<file path="src/rtl/midi_msg_parser_if.sv">
`default_nettype none
// +--------------------------------------------------------------------------+
// | midi_msg_parser_if : byte-in / event-out bundle of the MIDI parser. Rev 1.0|
// +--------------------------------------------------------------------------+
interface midi_msg_parser_if;
  logic        byte_valid_i;
  logic [7:0]  midi_byte_i;
  logic [15:0] channel_mask_i;
  logic        note_valid_o;
  logic        note_on_o;
  logic [3:0]  note_channel_o;
  logic [6:0]  note_o;
  logic [6:0]  velocity_o;
  logic        cc_valid_o;
  logic [3:0]  cc_channel_o;
  logic [6:0]  cc_num_o;
  logic [6:0]  cc_value_o;
  logic        bend_valid_o;
  logic [3:0]  bend_channel_o;
  logic [13:0] bend_value_o;
  logic        error_o;

  modport master (
    output byte_valid_i, midi_byte_i, channel_mask_i,
    input  note_valid_o, note_on_o, note_channel_o, note_o, velocity_o,
    input  cc_valid_o, cc_channel_o, cc_num_o, cc_value_o,
    input  bend_valid_o, bend_channel_o, bend_value_o, error_o
  );

  modport slave (
    input  byte_valid_i, midi_byte_i, channel_mask_i,
    output note_valid_o, note_on_o, note_channel_o, note_o, velocity_o,
    output cc_valid_o, cc_channel_o, cc_num_o, cc_value_o,
    output bend_valid_o, bend_channel_o, bend_value_o, error_o
  );
endinterface
`default_nettype wire

</file>
<file path="src/rtl/midi_msg_parser.sv">
`default_nettype none
// +--------------------------------------------------------------------------+
// | midi_msg_parser : MIDI byte stream to note / CC / pitch-bend events. Rev 1.0|
// +--------------------------------------------------------------------------+
module midi_msg_parser #(
  parameter bit          RUNNING_STATUS = 1'b1,
  parameter bit          VEL0_IS_OFF    = 1'b1,
  parameter int unsigned TIMEOUT_CYCLES = 0
) (
  input  logic               clock,
  input  logic               reset,
  midi_msg_parser_if.slave   bus_if
);

  typedef enum logic [1:0] {S_IDLE, S_WAIT_D1, S_WAIT_D2, S_SYSEX} state_t;

  localparam int unsigned          c_CNT_W      = (TIMEOUT_CYCLES > 1) ? $clog2(TIMEOUT_CYCLES + 1) : 1;
  localparam logic [c_CNT_W-1:0]   c_CNT_LAST   = c_CNT_W'((TIMEOUT_CYCLES > 0) ? TIMEOUT_CYCLES - 1 : 0);
  localparam bit                   c_TIMEOUT_EN = (TIMEOUT_CYCLES != 0);
  localparam state_t               c_DONE_STATE = RUNNING_STATUS ? S_WAIT_D1 : S_IDLE;

  // Status type is kept as status[6:4]: 0=8x note-off ... 6=Ex pitch bend
  localparam logic [2:0] c_T_NOFF = 3'd0, c_T_NON = 3'd1, c_T_CC = 3'd3,
                         c_T_PC   = 3'd4, c_T_CP  = 3'd5, c_T_BEND = 3'd6;

  state_t               state_q;
  logic [2:0]           type_q;
  logic [3:0]           chan_q;
  logic [6:0]           d1_q;
  logic [c_CNT_W-1:0]   cnt_q;
  logic                 note_valid_q, note_on_q, cc_valid_q, bend_valid_q, error_q;
  logic [3:0]           note_channel_q, cc_channel_q, bend_channel_q;
  logic [6:0]           note_q, velocity_q, cc_num_q, cc_value_q;
  logic [13:0]          bend_value_q;

  logic       w_byte_ok;
  logic [6:0] w_data;
  logic       w_ch_en;

  // Real-time bytes (F8-FF) are invisible to the parser
  assign w_byte_ok = bus_if.byte_valid_i && (bus_if.midi_byte_i[7:3] != 5'b11111);
  assign w_data    = bus_if.midi_byte_i[6:0];
  assign w_ch_en   = bus_if.channel_mask_i[chan_q];

  always_ff @(posedge clock or posedge reset) begin
    if (reset) begin
      state_q        <= S_IDLE;
      type_q         <= '0;
      chan_q         <= '0;
      d1_q           <= '0;
      cnt_q          <= '0;
      note_valid_q   <= 1'b0;
      note_on_q      <= 1'b0;
      note_channel_q <= '0;
      note_q         <= '0;
      velocity_q     <= '0;
      cc_valid_q     <= 1'b0;
      cc_channel_q   <= '0;
      cc_num_q       <= '0;
      cc_value_q     <= '0;
      bend_valid_q   <= 1'b0;
      bend_channel_q <= '0;
      bend_value_q   <= '0;
      error_q        <= 1'b0;
    end else begin
      note_valid_q <= 1'b0;
      cc_valid_q   <= 1'b0;
      bend_valid_q <= 1'b0;
      error_q      <= 1'b0;
      if (w_byte_ok) begin
        if (bus_if.midi_byte_i[7]) begin
          if (bus_if.midi_byte_i[7:4] != 4'hF) begin
            type_q  <= bus_if.midi_byte_i[6:4];
            chan_q  <= bus_if.midi_byte_i[3:0];
            state_q <= S_WAIT_D1;
          end else begin
            type_q  <= '0;
            chan_q  <= '0;
            state_q <= (bus_if.midi_byte_i == 8'hF0) ? S_SYSEX : S_IDLE;
          end
        end else begin
          case (state_q)
            S_IDLE:    error_q <= 1'b1;
            S_WAIT_D1: begin
              d1_q <= w_data;
              if (type_q == c_T_PC || type_q == c_T_CP) begin
                state_q <= c_DONE_STATE;
              end else begin
                state_q <= S_WAIT_D2;
                cnt_q   <= '0;
              end
            end
            S_WAIT_D2: begin
              state_q <= c_DONE_STATE;
              if (w_ch_en) begin
                if (type_q == c_T_NOFF || type_q == c_T_NON) begin
                  note_valid_q   <= 1'b1;
                  note_on_q      <= (type_q == c_T_NON) && ((|w_data) || !VEL0_IS_OFF);
                  note_channel_q <= chan_q;
                  note_q         <= d1_q;
                  velocity_q     <= w_data;
                end else if (type_q == c_T_CC) begin
                  cc_valid_q   <= 1'b1;
                  cc_channel_q <= chan_q;
                  cc_num_q     <= d1_q;
                  cc_value_q   <= w_data;
                end else if (type_q == c_T_BEND) begin
                  bend_valid_q   <= 1'b1;
                  bend_channel_q <= chan_q;
                  bend_value_q   <= {w_data, d1_q};
                end
              end
            end
            S_SYSEX: ;
            default: state_q <= S_IDLE;
          endcase
        end
      end else if (c_TIMEOUT_EN && !bus_if.byte_valid_i && state_q == S_WAIT_D2) begin
        // A real-time byte does not age the pending first data byte
        if (cnt_q == c_CNT_LAST) begin
          error_q <= 1'b1;
          cnt_q   <= '0;
          state_q <= S_WAIT_D1;
        end else begin
          cnt_q <= cnt_q + c_CNT_W'(1);
        end
      end
    end
  end

  assign bus_if.note_valid_o   = note_valid_q;
  assign bus_if.note_on_o      = note_on_q;
  assign bus_if.note_channel_o = note_channel_q;
  assign bus_if.note_o         = note_q;
  assign bus_if.velocity_o     = velocity_q;
  assign bus_if.cc_valid_o     = cc_valid_q;
  assign bus_if.cc_channel_o   = cc_channel_q;
  assign bus_if.cc_num_o       = cc_num_q;
  assign bus_if.cc_value_o     = cc_value_q;
  assign bus_if.bend_valid_o   = bend_valid_q;
  assign bus_if.bend_channel_o = bend_channel_q;
  assign bus_if.bend_value_o   = bend_value_q;
  assign bus_if.error_o        = error_q;

endmodule
`default_nettype wire

</file>
<file path="src/flat_wrapper.sv">
// flat-port wrapper written by rule: the top's interface ports become plain ports
module midi_msg_parser_flat 
#(
  parameter bit          RUNNING_STATUS = 1'b1,
  parameter bit          VEL0_IS_OFF    = 1'b1,
  parameter int unsigned TIMEOUT_CYCLES = 0
)
  (clock, reset, bus_if_byte_valid_i, bus_if_midi_byte_i, bus_if_channel_mask_i, bus_if_note_valid_o, bus_if_note_on_o, bus_if_note_channel_o, bus_if_note_o, bus_if_velocity_o, bus_if_cc_valid_o, bus_if_cc_channel_o, bus_if_cc_num_o, bus_if_cc_value_o, bus_if_bend_valid_o, bus_if_bend_channel_o, bus_if_bend_value_o, bus_if_error_o);
  midi_msg_parser_if bus_if_i ();
  input  logic clock;
  input  logic reset;
  input wire logic [$bits(bus_if_i.byte_valid_i)-1:0] bus_if_byte_valid_i;
  input wire logic [$bits(bus_if_i.midi_byte_i)-1:0] bus_if_midi_byte_i;
  input wire logic [$bits(bus_if_i.channel_mask_i)-1:0] bus_if_channel_mask_i;
  output wire logic [$bits(bus_if_i.note_valid_o)-1:0] bus_if_note_valid_o;
  output wire logic [$bits(bus_if_i.note_on_o)-1:0] bus_if_note_on_o;
  output wire logic [$bits(bus_if_i.note_channel_o)-1:0] bus_if_note_channel_o;
  output wire logic [$bits(bus_if_i.note_o)-1:0] bus_if_note_o;
  output wire logic [$bits(bus_if_i.velocity_o)-1:0] bus_if_velocity_o;
  output wire logic [$bits(bus_if_i.cc_valid_o)-1:0] bus_if_cc_valid_o;
  output wire logic [$bits(bus_if_i.cc_channel_o)-1:0] bus_if_cc_channel_o;
  output wire logic [$bits(bus_if_i.cc_num_o)-1:0] bus_if_cc_num_o;
  output wire logic [$bits(bus_if_i.cc_value_o)-1:0] bus_if_cc_value_o;
  output wire logic [$bits(bus_if_i.bend_valid_o)-1:0] bus_if_bend_valid_o;
  output wire logic [$bits(bus_if_i.bend_channel_o)-1:0] bus_if_bend_channel_o;
  output wire logic [$bits(bus_if_i.bend_value_o)-1:0] bus_if_bend_value_o;
  output wire logic [$bits(bus_if_i.error_o)-1:0] bus_if_error_o;
  assign bus_if_i.byte_valid_i = bus_if_byte_valid_i;
  assign bus_if_i.midi_byte_i = bus_if_midi_byte_i;
  assign bus_if_i.channel_mask_i = bus_if_channel_mask_i;
  assign bus_if_note_valid_o = bus_if_i.note_valid_o;
  assign bus_if_note_on_o = bus_if_i.note_on_o;
  assign bus_if_note_channel_o = bus_if_i.note_channel_o;
  assign bus_if_note_o = bus_if_i.note_o;
  assign bus_if_velocity_o = bus_if_i.velocity_o;
  assign bus_if_cc_valid_o = bus_if_i.cc_valid_o;
  assign bus_if_cc_channel_o = bus_if_i.cc_channel_o;
  assign bus_if_cc_num_o = bus_if_i.cc_num_o;
  assign bus_if_cc_value_o = bus_if_i.cc_value_o;
  assign bus_if_bend_valid_o = bus_if_i.bend_valid_o;
  assign bus_if_bend_channel_o = bus_if_i.bend_channel_o;
  assign bus_if_bend_value_o = bus_if_i.bend_value_o;
  assign bus_if_error_o = bus_if_i.error_o;
  midi_msg_parser #(.RUNNING_STATUS(RUNNING_STATUS), .VEL0_IS_OFF(VEL0_IS_OFF), .TIMEOUT_CYCLES(TIMEOUT_CYCLES)) u_core (.clock(clock), .reset(reset), .bus_if(bus_if_i));
endmodule
</file>
<file path="config.mk">
export PLATFORM = asap7
export DESIGN_NAME = midi_msg_parser_flat
export DESIGN_NICKNAME = d
export VERILOG_FILES = /design/src/rtl/midi_msg_parser_if.sv /design/src/rtl/midi_msg_parser.sv /design/src/flat_wrapper.sv
export SDC_FILE = /design/constraint.sdc
export NUM_CORES = 1
export LEC_CHECK = 0
export BUFFER_PORTS_ARGS = -buffer_cell BUFx2_ASAP7_75t_R
export CAP_MARGIN = 20
export CORE_ASPECT_RATIO = 0.7
export CORE_MARGIN = 1.5
export CORE_UTILIZATION = 48
export CORNER = WC
export CTS_BUF_LIST = BUFx4_ASAP7_75t_R
export DETAILED_ROUTE_END_ITERATION = 6
export PLACE_DENSITY = 0.77
export RECOVER_POWER = 50
export SYNTH_ARGS = -nofsm -noshare
export SYNTH_HDL_FRONTEND = slang
export SYNTH_SLANG_ARGS = --single-unit
</file>
<file path="constraint.sdc">
# times in ps, capacitances in fF
create_clock -name clock -period 530 [get_ports clock]
set_clock_uncertainty 15 [all_clocks]
set_input_delay 79.5 -clock clock [delete_from_list [all_inputs] [get_ports clock]]
set_output_delay 79.5 -clock clock [all_outputs]
set_load 2 [all_outputs]
</file>
==> results of run 1 <==
-- kinds of logic (layout without fill, tap and decap cells) --
kind of cell	Yosys count	count (layout)	synth area share (%)
buffers and inverters	110	209	10.9
AND/OR/NAND/NOR	92	92	16.0
other	1	75	0.0804
flip-flops	75	75	52.3
AO/OA/AOI/OAI	103	103	20.6
XOR/XNOR	1	1	0.295
-- state kept, by name, summed over array words and instances (netlist names) --
register / cells
u_core.bus_if.bend_channel_o: 4
u_core.bus_if.bend_valid_o: 1
u_core.bus_if.bend_value_o: 14
u_core.bus_if.cc_channel_o: 4
u_core.bus_if.cc_num_o: 7
u_core.bus_if.cc_valid_o: 1
u_core.bus_if.cc_value_o: 7
u_core.bus_if.error_o: 1
u_core.bus_if.note_channel_o: 4
u_core.bus_if.note_o: 7
u_core.bus_if.note_on_o: 1
u_core.bus_if.note_valid_o: 1
u_core.bus_if.velocity_o: 7
u_core.chan_q: 4
u_core.d1_q: 7
u_core.state_q: 2
u_core.type_q: 3
-- worst max-delay path: stages (launching register included) --
cell and delay [ps]:
DFFASRHQNx1_ASAP7_75t_R 100, BUFx6f_ASAP7_75t_R 43, NAND2x1_ASAP7_75t_R 16, OA211x2_ASAP7_75t_R 58
AO221x1_ASAP7_75t_R 55, OAI22x1_ASAP7_75t_R 33, BUFx10_ASAP7_75t_R 54, NAND3x1_ASAP7_75t_R 29
BUFx3_ASAP7_75t_R 52, AOI22x1_ASAP7_75t_R 25
-- worst paths after layout --
path                       slack [ps]  depth (start not counted)                                  start                                          end
max                                13                          9           u_core.chan_q[0]$_DFFE_PP0P_  u_core.bus_if.note_channel_o[2]$_DFFE_PP0P_
min                                15                          2                  bus_if_midi_byte_i[2]    u_core.bus_if.bend_value_o[9]$_DFFE_PP0P_
max reg2reg                        13                          9           u_core.chan_q[0]$_DFFE_PP0P_  u_core.bus_if.note_channel_o[2]$_DFFE_PP0P_
min reg2reg                        69                          1  u_core.bus_if.cc_num_o[3]$_DFFE_PP0P_        u_core.bus_if.cc_num_o[3]$_DFFE_PP0P_
max in group asynchronous         110                          3                                  reset      u_core.bus_if.cc_value_o[0]$_DFFE_PP0P_
min in group asynchronous          96                          2                                  reset  u_core.bus_if.note_channel_o[0]$_DFFE_PP0P_
-- routing by layer --
metal	share of wire, %	wire, um	vias up	GRT usage [%]
M7	0	0	-	0
M6	0	0	0	0
M5	3.3	42	0	2.18
M4	17	213	52	4.40
M3	44	555	374	14.7
M2	35	445	2221	19.4
M1	-	-	1505	-
-- cell usage after synthesis, types with 4 or more instances --
cell and n:
OR3x1_ASAP7_75t_R 4, OR4x1_ASAP7_75t_R 6, OAI21x1_ASAP7_75t_R 5, OR2x2_ASAP7_75t_R 6, OA21x2_ASAP7_75t_R 28, INVx1_ASAP7_75t_R 89, BUFx2_ASAP7_75t_R 10, BUFx6f_ASAP7_75t_R 5
AND4x1_ASAP7_75t_R 25, DFFASRHQNx1_ASAP7_75t_R 75, OA211x2_ASAP7_75t_R 5, AND2x2_ASAP7_75t_R 11, AO21x1_ASAP7_75t_R 23, AOI21x1_ASAP7_75t_R 32, NAND2x1_ASAP7_75t_R 24, AND3x1_ASAP7_75t_R 11
-- per-stage QoR --
stage	total power, W	utilization, %	area, um2
after global routing	0.000452	61.2	67.1
final	0.000437	61.2	67.1
after detailed placement	0.000360	59.7	65.4
after CTS	0.000436	61.1	67.0
after floorplan	0.000312	-	57.6
after global placement	0.000356	59.7	65.4
-- layout make-up --
cell class,instances,area (um2)
tie cells,75,3.28
well taps,64,1.87
multi-input cells,196,20.2
fillers,613,42.6
repair buffers,103,7.81
flip-flops and latches,75,28.4
inverters,90,3.95
clock buffers,12,1.22
clock inverters,4,0.321
-- timing repair --
item	CTS	global route
endpoints found under the setup margin	0	31
gates resized for setup	0	4
endpoints found under the hold margin	0	0
setup buffers	0	0
-- power groups by stage --
stage / Clock (W) / Sequential, W / Combinational [W]
6_report: 0.0000794 / 0.000201 / 0.000156
5_1_grt: 0.0000837 / 0.000203 / 0.000165
4_1_cts: 0.0000798 / 0.000201 / 0.000156
3_5_place_dp: 0 / 0.000204 / 0.000156
3_3_place_gp: 0 / 0.000203 / 0.000153
2_1_floorplan: 0 / 0.000200 / 0.000112
==> results by stage, run 1 <==
Power:
- The relative contribution of sequential cells to total power is between 40 and 50%.
- Power spread over the standard cell area amounts to 6510 mW/mm2.
- The share of total power dissipated in the clock network is between 10% and 20%.
- IR analysis of the VDD net gives a maximum drop of a little under 2 mV.
- The switching share of power is around 36%.
- The share of total power in combinational logic is ~36%.
- Cell internal power was estimated by the tool at approximately 0.00028 W.
- The reported net switching power is between 0.00015 and 0.0002 W.
- Summed over all cells, the static leakage comes to roughly 660 nW.

Clock tree:
- TritonCTS created 9 clock buffers.
- The total clock sinks is 75.
- The worst-skew pair later-pin latency is approximately 93 ps.
- After clock tree synthesis, the clock-pin slew on the worst setup and hold paths is roughly 36 ps.
- The clock tree from TritonCTS is done.
- The maximum level of the CTS H-tree is 3.
- The clock root buffer is BUFx4_ASAP7_75t_R.
- The number of buffers on the longest clock path is 2.
- The post-cts hold buffer count is 0.

Detailed routing:
- The final wirelength is 1260 um.
- For this block, the via count after detailed routing is approximately 4200.
- The average wire per cell in the routed design is about 2.0 um.
- After the first detailed-routing iteration, the DRC count stood at about 130.
- The pre-antenna-repair detailed-routing pass consisted of 4 iterations.
- The DRC violation count after routing is 0.
- Dividing the detail-routed via count by the number of cells gives roughly 6.7.
- In this run the remaining antenna-violating nets after routing total 0.

Logic synthesis:
- The top-area cell type share of the netlist area is between 50% and 60%.
- For this run, the register share of the synthesized area comes to about 52%.
- Averaged over all synthesized cells, the footprint is around 0.14 um2.
- Counting flops and latches in the post-synthesis netlist gives 75.
- The share of async-settable or async-resettable flops after synthesis is between 90% and 100%.
- The cell accounting for the most synthesized area is DFFASRHQNx1_ASAP7_75t_R.
- The post-synthesis cell type count is 31.
- Synthesis handed over a netlist of between 300 and 400 instances.
- The count of warnings emitted by yosys is 1.
- The mapped netlist covers about 54 um2.
- The primary flip-flop cell chosen by synthesis mapping is DFFASRHQNx1_ASAP7_75t_R.
- After synthesis, the cell types taking the most area are DFFASRHQNx1_ASAP7_75t_R 52%, INVx1_ASAP7_75t_R 7.2%, AOI21x1_ASAP7_75t_R 6.9%.

Final layout:
- The library cells used most frequently in the layout, excluding fill and tap cells, are 98 x BUFx2_ASAP7_75t_R, 89 x INVx1_ASAP7_75t_R, 75 x DFFASRHQNx1_ASAP7_75t_R, 75 x TIEHIx1_ASAP7_75t_R, 32 x AOI21x1_ASAP7_75t_R.
- The post-synthesis to final-layout area growth is 23.3%.
- The library cell used most frequently in the layout, excluding fill and tap cells, is BUFx2_ASAP7_75t_R.
- The final net count is between 500 and 600.
- The number of antenna diodes is 0.
- In the final layout, the share of cells above drive strength 1 is 31.5%.
- Once layout is complete, the cells apart from fillers number about 620.

Timing:
- The number of setup violations in the final report is 0.
- The actual slew at the worst max-slew pin is roughly 490 ps.
- The total count of hold-check failures in the final report is 0.
- The remaining max-slew budget at the tightest pin is -53.0%.
- The final count of pins violating max slew is 36.
- Based on the critical path, the design can be clocked at up to approximately 1900 MHz.
- The clock period minus worst slack is a little over 500 ps.
- The final worst setup slack is about 13 ps.
- For the final routed database, the setup TNS stands at 0 ps.
- In the finished design, the share of the clock period the worst path needs comes to a little over nine tenths.
- The worst hold slack is around 15 ps.
- Setup repair after global routing could not meet its margin everywhere.

Floorplan:
- In this run the count of I/O pins placed on the die edge is 86.
- The standard cell core area is around 110 um2.
- The floorplan row count is 32.
- The width of the die is 15.7 um.
- The vertical extent of the die is 11.9 um.
- The initial cell density of the core is 49.6%.
- The area enclosed by the die boundary is between 150 and 200 um2.

Placement:
- The routability-driven placement congestion ratio is roughly 0.58.
- The setup slack after placement is between 1.5 and 2 ps.
- The count of port buffers added during placement is 85.
- Detailed placement finished with a half-perimeter wire length of 963 um.
- The number of placed cells counting well taps is 603.

Critical path:
- The launching element type of the critical path is a flip-flop.
- The arrival time of data at the critical path endpoint is 563 ps.
- Along the worst path, the maximum fanout reaches 30.
- The required arrival time at the worst endpoint is between 500 and 600 ps.
- The sort of element at the end of the critical path is a flip-flop.
- The start-to-end type of the worst setup path is flip-flop to flip-flop.

Global routing:
- Entering global routing, the biggest net connects 42 pins.
- Global routing finished with a remaining overflow of 0.
- The first-pass GRT wire length is 1950 um.
- Across every metal layer, demand over resource in global routing totals 8.26%.
- The number of global-route vias before repair is between 3000 and 4000.

Run:
- The max capacitance violation total is 0.

Run status:
- The checks that failed: max-slew violations.
- The run finished, with violations left.

Hold path:
- The class of the worst hold path is input pin to flip-flop.
Note: power is estimated with default switching activity, not from simulation.
==> run 2: changes to the inputs <==
--- a/config.mk
+++ b/config.mk
@@ -5,6 +5,7 @@
 export SDC_FILE = /design/constraint.sdc
 export NUM_CORES = 1
 export LEC_CHECK = 0
+export ABC_AREA = 1
 export BUFFER_PORTS_ARGS = -buffer_cell BUFx2_ASAP7_75t_R
 export CAP_MARGIN = 20
 export CORE_ASPECT_RATIO = 0.7
==> constraint.sdc (replaced) <==
# times in ps, capacitances in fF
create_clock -name clock -period 530 [get_ports clock]
set_clock_uncertainty 15 [all_clocks]
set_input_delay 106 -clock clock [delete_from_list [all_inputs] [get_ports clock]]
set_output_delay 106 -clock clock [all_outputs]
set_load 2 [all_outputs]
==> run 2 against run 1 <==
Effect of this change: the flow still finishes with violations (max-slew violations); core utilization down 3.4 points; sequential share of layout area down 2.0 points; critical path depth up 1; via count down 0.22%; largest cell class unchanged; count of clock-buffer cells in the layout down 3; first-iteration DRC count down 17%; register-to-register slack better by 7 ps; clock power down 9.1%; power down 3.8%.
==> results by stage, run 2 <==
Run status:
- The run finished, with violations left.
- The checks that failed: max-slew violations.

Logic synthesis:
- The number of cells produced by synthesis is about 400.
- In the post-synthesis netlist, the cell with the most instances is OAI21x1_ASAP7_75t_R.
- The top-area cell type share of the netlist area is 47.8%.
- The post-synthesis register bit count is between 70 and 80.
- The cell accounting for the most synthesized area is DFFASRHQNx1_ASAP7_75t_R.
- After synthesis, the netlist uses 28 different library cells.
- For this run, the register share of the synthesized area comes to approximately 48%.
- For this run, the number of Yosys warnings is 1.
- After synthesis, the share of flip-flops with an asynchronous set or reset is 100%.
- The mapped netlist covers slightly below 60 um2.
- By area the synthesized netlist is led by DFFASRHQNx1_ASAP7_75t_R 48%, OAI21x1_ASAP7_75t_R 24%, INVx1_ASAP7_75t_R 6.2%.
- In the synthesized netlist the dominant register cell turns out to be DFFASRHQNx1_ASAP7_75t_R.
- A synthesized cell averages about 0.15 um2.
- Sorting the synthesized cells by how often they occur yields 124 x OAI21x1_ASAP7_75t_R, 84 x INVx1_ASAP7_75t_R, 75 x DFFASRHQNx1_ASAP7_75t_R.

Power:
- The switching share of power is between 40% and 50%.
- Per report_power, the sequential group accounts for 40.9% of the total.
- The total leakage power is around 700 nW.
- Dividing total power by cell area gives a power density of between 5000 and 6000 mW/mm2.
- The total internal power is 0.000242 W.
- The proportion of power drawn by the clock network is 17.2%.
- For this design the total switching power over the nets is 0.000178 W.
- The maximum resistive drop on vdd is roughly 2.0 mV.
- The share of total power in combinational logic is around two fifths.

Critical path:
- The slowest library cell on the worst path is DFFASRHQNx1_ASAP7_75t_R.
- The worst register-to-register path begins at u_core.chan_q[0]$_DFFE_PP0P_.
- Traced cell by cell, the critical path runs through BUFx6f, INVx11, NOR2x2, NOR2x2, INVx1, NAND2x1, NAND2x1, AOI21x1, NAND3x2, OAI21x1.
- The required arrival time at the worst endpoint is around 570 ps.
- The sort of element at the end of the critical path is a flip-flop.
- On the worst path, the slowest cell contributes a delay of roughly 110 ps.
- By startpoint and endpoint, the worst setup path is classified as flip-flop to flip-flop.
- On the critical path the largest part of the delay comes from simple AND/OR/NAND/NOR gates.
- At the worst endpoint, the arrival time is approximately 550 ps.
- STA classifies the critical path startpoint as a flip-flop.
- The startpoint of the worst setup timing path is u_core.chan_q[0]$_DFFE_PP0P_.
- Along the worst path, the maximum fanout reaches 19.
- Together, buffers and inverters on the worst path number 3.

Hold path:
- The launch instance of the worst min-delay path is bus_if_midi_byte_i[5].
- The class of the worst hold path is input pin to flip-flop.

Global routing:
- The aggregate global routing overflow is 0.
- The first-pass GRT wire length is roughly 2000 um.
- The number of global-route vias before repair is around 3900.
- The global router's overall resource usage is a little under 8%.
- Entering global routing, the biggest net connects 39 pins.

Timing:
- The fmax is between 1500 and 2000 MHz.
- Setup repair after global routing left no endpoint under its margin.
- The worst path uses 96.2% of the clock period.
- The final count of pins violating max slew is 39.
- The remaining max-slew budget at the tightest pin is -50.9%.
- The actual slew at the worst max-slew pin is slightly below 500 ps.
- The total count of hold-check failures in the final report is 0.
- The number of setup violations in the final report is 0.
- Subtracting the final worst setup slack from the clock period gives 510 ps.
- After routing, the total negative slack on setup checks comes to 0 ps.

Clock tree:
- Post-CTS repair changed the size of 0 cells.
- The number of buffers on the longest clock path is 2.
- CTS built an H-tree with a depth of 3.
- The tree is rooted in a BUFx4_ASAP7_75t_R.
- The post-CTS setup repair buffer count is 0.
- TritonCTS created 9 clock buffers.
- TritonCTS built the clock tree.
- The tree built by TritonCTS fans out to 75 sinks.
- The post-CTS clock slew at the launch and capture registers of the worst setup and hold paths is about 34 ps.
- The later pin in the worst-skew pair is clocked with a latency of 92 ps.
- The post-cts hold buffer count is 0.

Floorplan:
- The standard cell core area is 122 um2.
- The number of I/O pins is 86.
- The die is 16.3 um wide.
- The initial cell density of the core is between 40 and 50%.
- The area enclosed by the die boundary is 201 um2.
- The vertical extent of the die is between 10 and 15 um.
- The floorplan row count is 34.

Final layout:
- The proportion of layout cells with a drive suffix above 1 is 24.4%.
- The final cell count without fillers is approximately 640.
- Compared with the post-synthesis result, the final layout area differs by 18.4%.
- The top cell types in the final layout, fill and taps aside, are 124 x OAI21x1_ASAP7_75t_R, 93 x BUFx2_ASAP7_75t_R, 85 x INVx1_ASAP7_75t_R.
- The most frequent standard cell in the layout excluding fill and tap cells is OAI21x1_ASAP7_75t_R.
- The final net count is between 500 and 600.
- The flip-flop count of the largest register, all copies and words added is 14.
- The number of antenna diodes is 0.

Detailed routing:
- Dividing the detail-routed via count by the number of cells gives roughly 6.5.
- Across all layers, the routed design uses 4143 vias.
- After detailed routing, the average wire length per cell comes to about 2 um.
- Once detail routing completed, the nets flagged for antenna violations numbered 0.
- The DRC violation count after routing is 0.
- The violation count after the first detailed-routing iteration is 110.
- After detailed routing, the total wire length is about 1200 um.
- The count of TritonRoute iterations in the first routing pass is 4.

Placement:
- The detailed placement HPWL is about 1000 um.
- The number of placed cells counting well taps is roughly 620.
- Routability-driven placement finished with a final weighted congestion of 0.557.
- The count of port buffers added during placement is 85.

Run:
- The max capacitance violation total is 0.
[run 2: changes by cell type after synthesis, sizes merged, moves of 6 or more]
| cell | before | now |
|---|---|---|
| NOR2 | 1 | 20 |
| AOI21 | 32 | 11 |
| AND4 | 25 | 1 |
| AO21 | 23 | 17 |
| OA21 | 28 | 2 |
| NAND2 | 24 | 13 |
| OAI21 | 5 | 124 |
[run 2: cell type report]
cell class	instances	area, um2
Fill cell	648	51.5
Clock buffer	9	0.919
Tap cell	68	1.98
Multi-Input combinational cell	215	23.8
Inverter	91	4.20
Timing Repair Buffer	98	7.45
Tie cell	75	3.28
Sequential cell	75	28.4
Clock inverter	6	0.408
[run 2: worst paths after layout]
kind	endpoint	slack, ps	depth (start not counted)
max	u_core.bus_if.cc_num_o[5]$_DFFE_PP0P_	20	10
min reg2reg	u_core.bus_if.note_channel_o[0]$_DFFE_PP0P_	66	1
max reg2reg	u_core.bus_if.cc_num_o[5]$_DFFE_PP0P_	20	10
min in group asynchronous	u_core.bus_if.bend_valid_o$_DFF_PP0_	126	2
min	u_core.d1_q[5]$_DFFE_PP0P_	35	2
max in group asynchronous	u_core.d1_q[2]$_DFFE_PP0P_	123	3
[run 2: stage by stage]
step	utilization, %	hold WS (ps)	area [um2]	total power (W)	setup WS [ps]
floorplan	-	69.0	62.8	0.000308	64.5
CTS	57.9	32.8	70.6	0.000423	23.0
global route	57.8	29.3	70.5	0.000437	1.06
finish	57.8	34.8	70.5	0.000420	20.3
global placement	56.8	70.2	69.2	0.000349	34.9
detailed placement	56.8	71.6	69.2	0.000353	25.7
[run 2: logic make-up (layout without fill, tap and decap cells)]
logic type      after synthesis  after routing  share of synthesized area, %
other cells                   1             75                        0.0735
flops                        75             75                          47.8
simple gates                 61             61                          10.7
compound gates              154            154                          29.3
buf+inv                     112            204                          12.2
[run 2: power groups by stage]
stage	logic (W)	clock network, W	registers [W]
6_report	0.000176	0.0000722	0.000172
5_1_grt	0.000187	0.0000771	0.000173
4_1_cts	0.000178	0.0000728	0.000172
3_5_place_dp	0.000178	0	0.000175
3_3_place_gp	0.000175	0	0.000174
2_1_floorplan	0.000138	0	0.000170
[run 2: layer usage]
| metal | vias to the layer above | GRT usage [%] | wire length [um] |
|---|---|---|---|
| M7 | - | 0 | 0 |
| M6 | 0 | 0 | 0 |
| M5 | 0 | 2.18 | 47 |
| M4 | 63 | 2.89 | 141 |
| M3 | 283 | 14.2 | 573 |
| M2 | 2277 | 18.6 | 479 |
| M1 | 1520 | - | - |
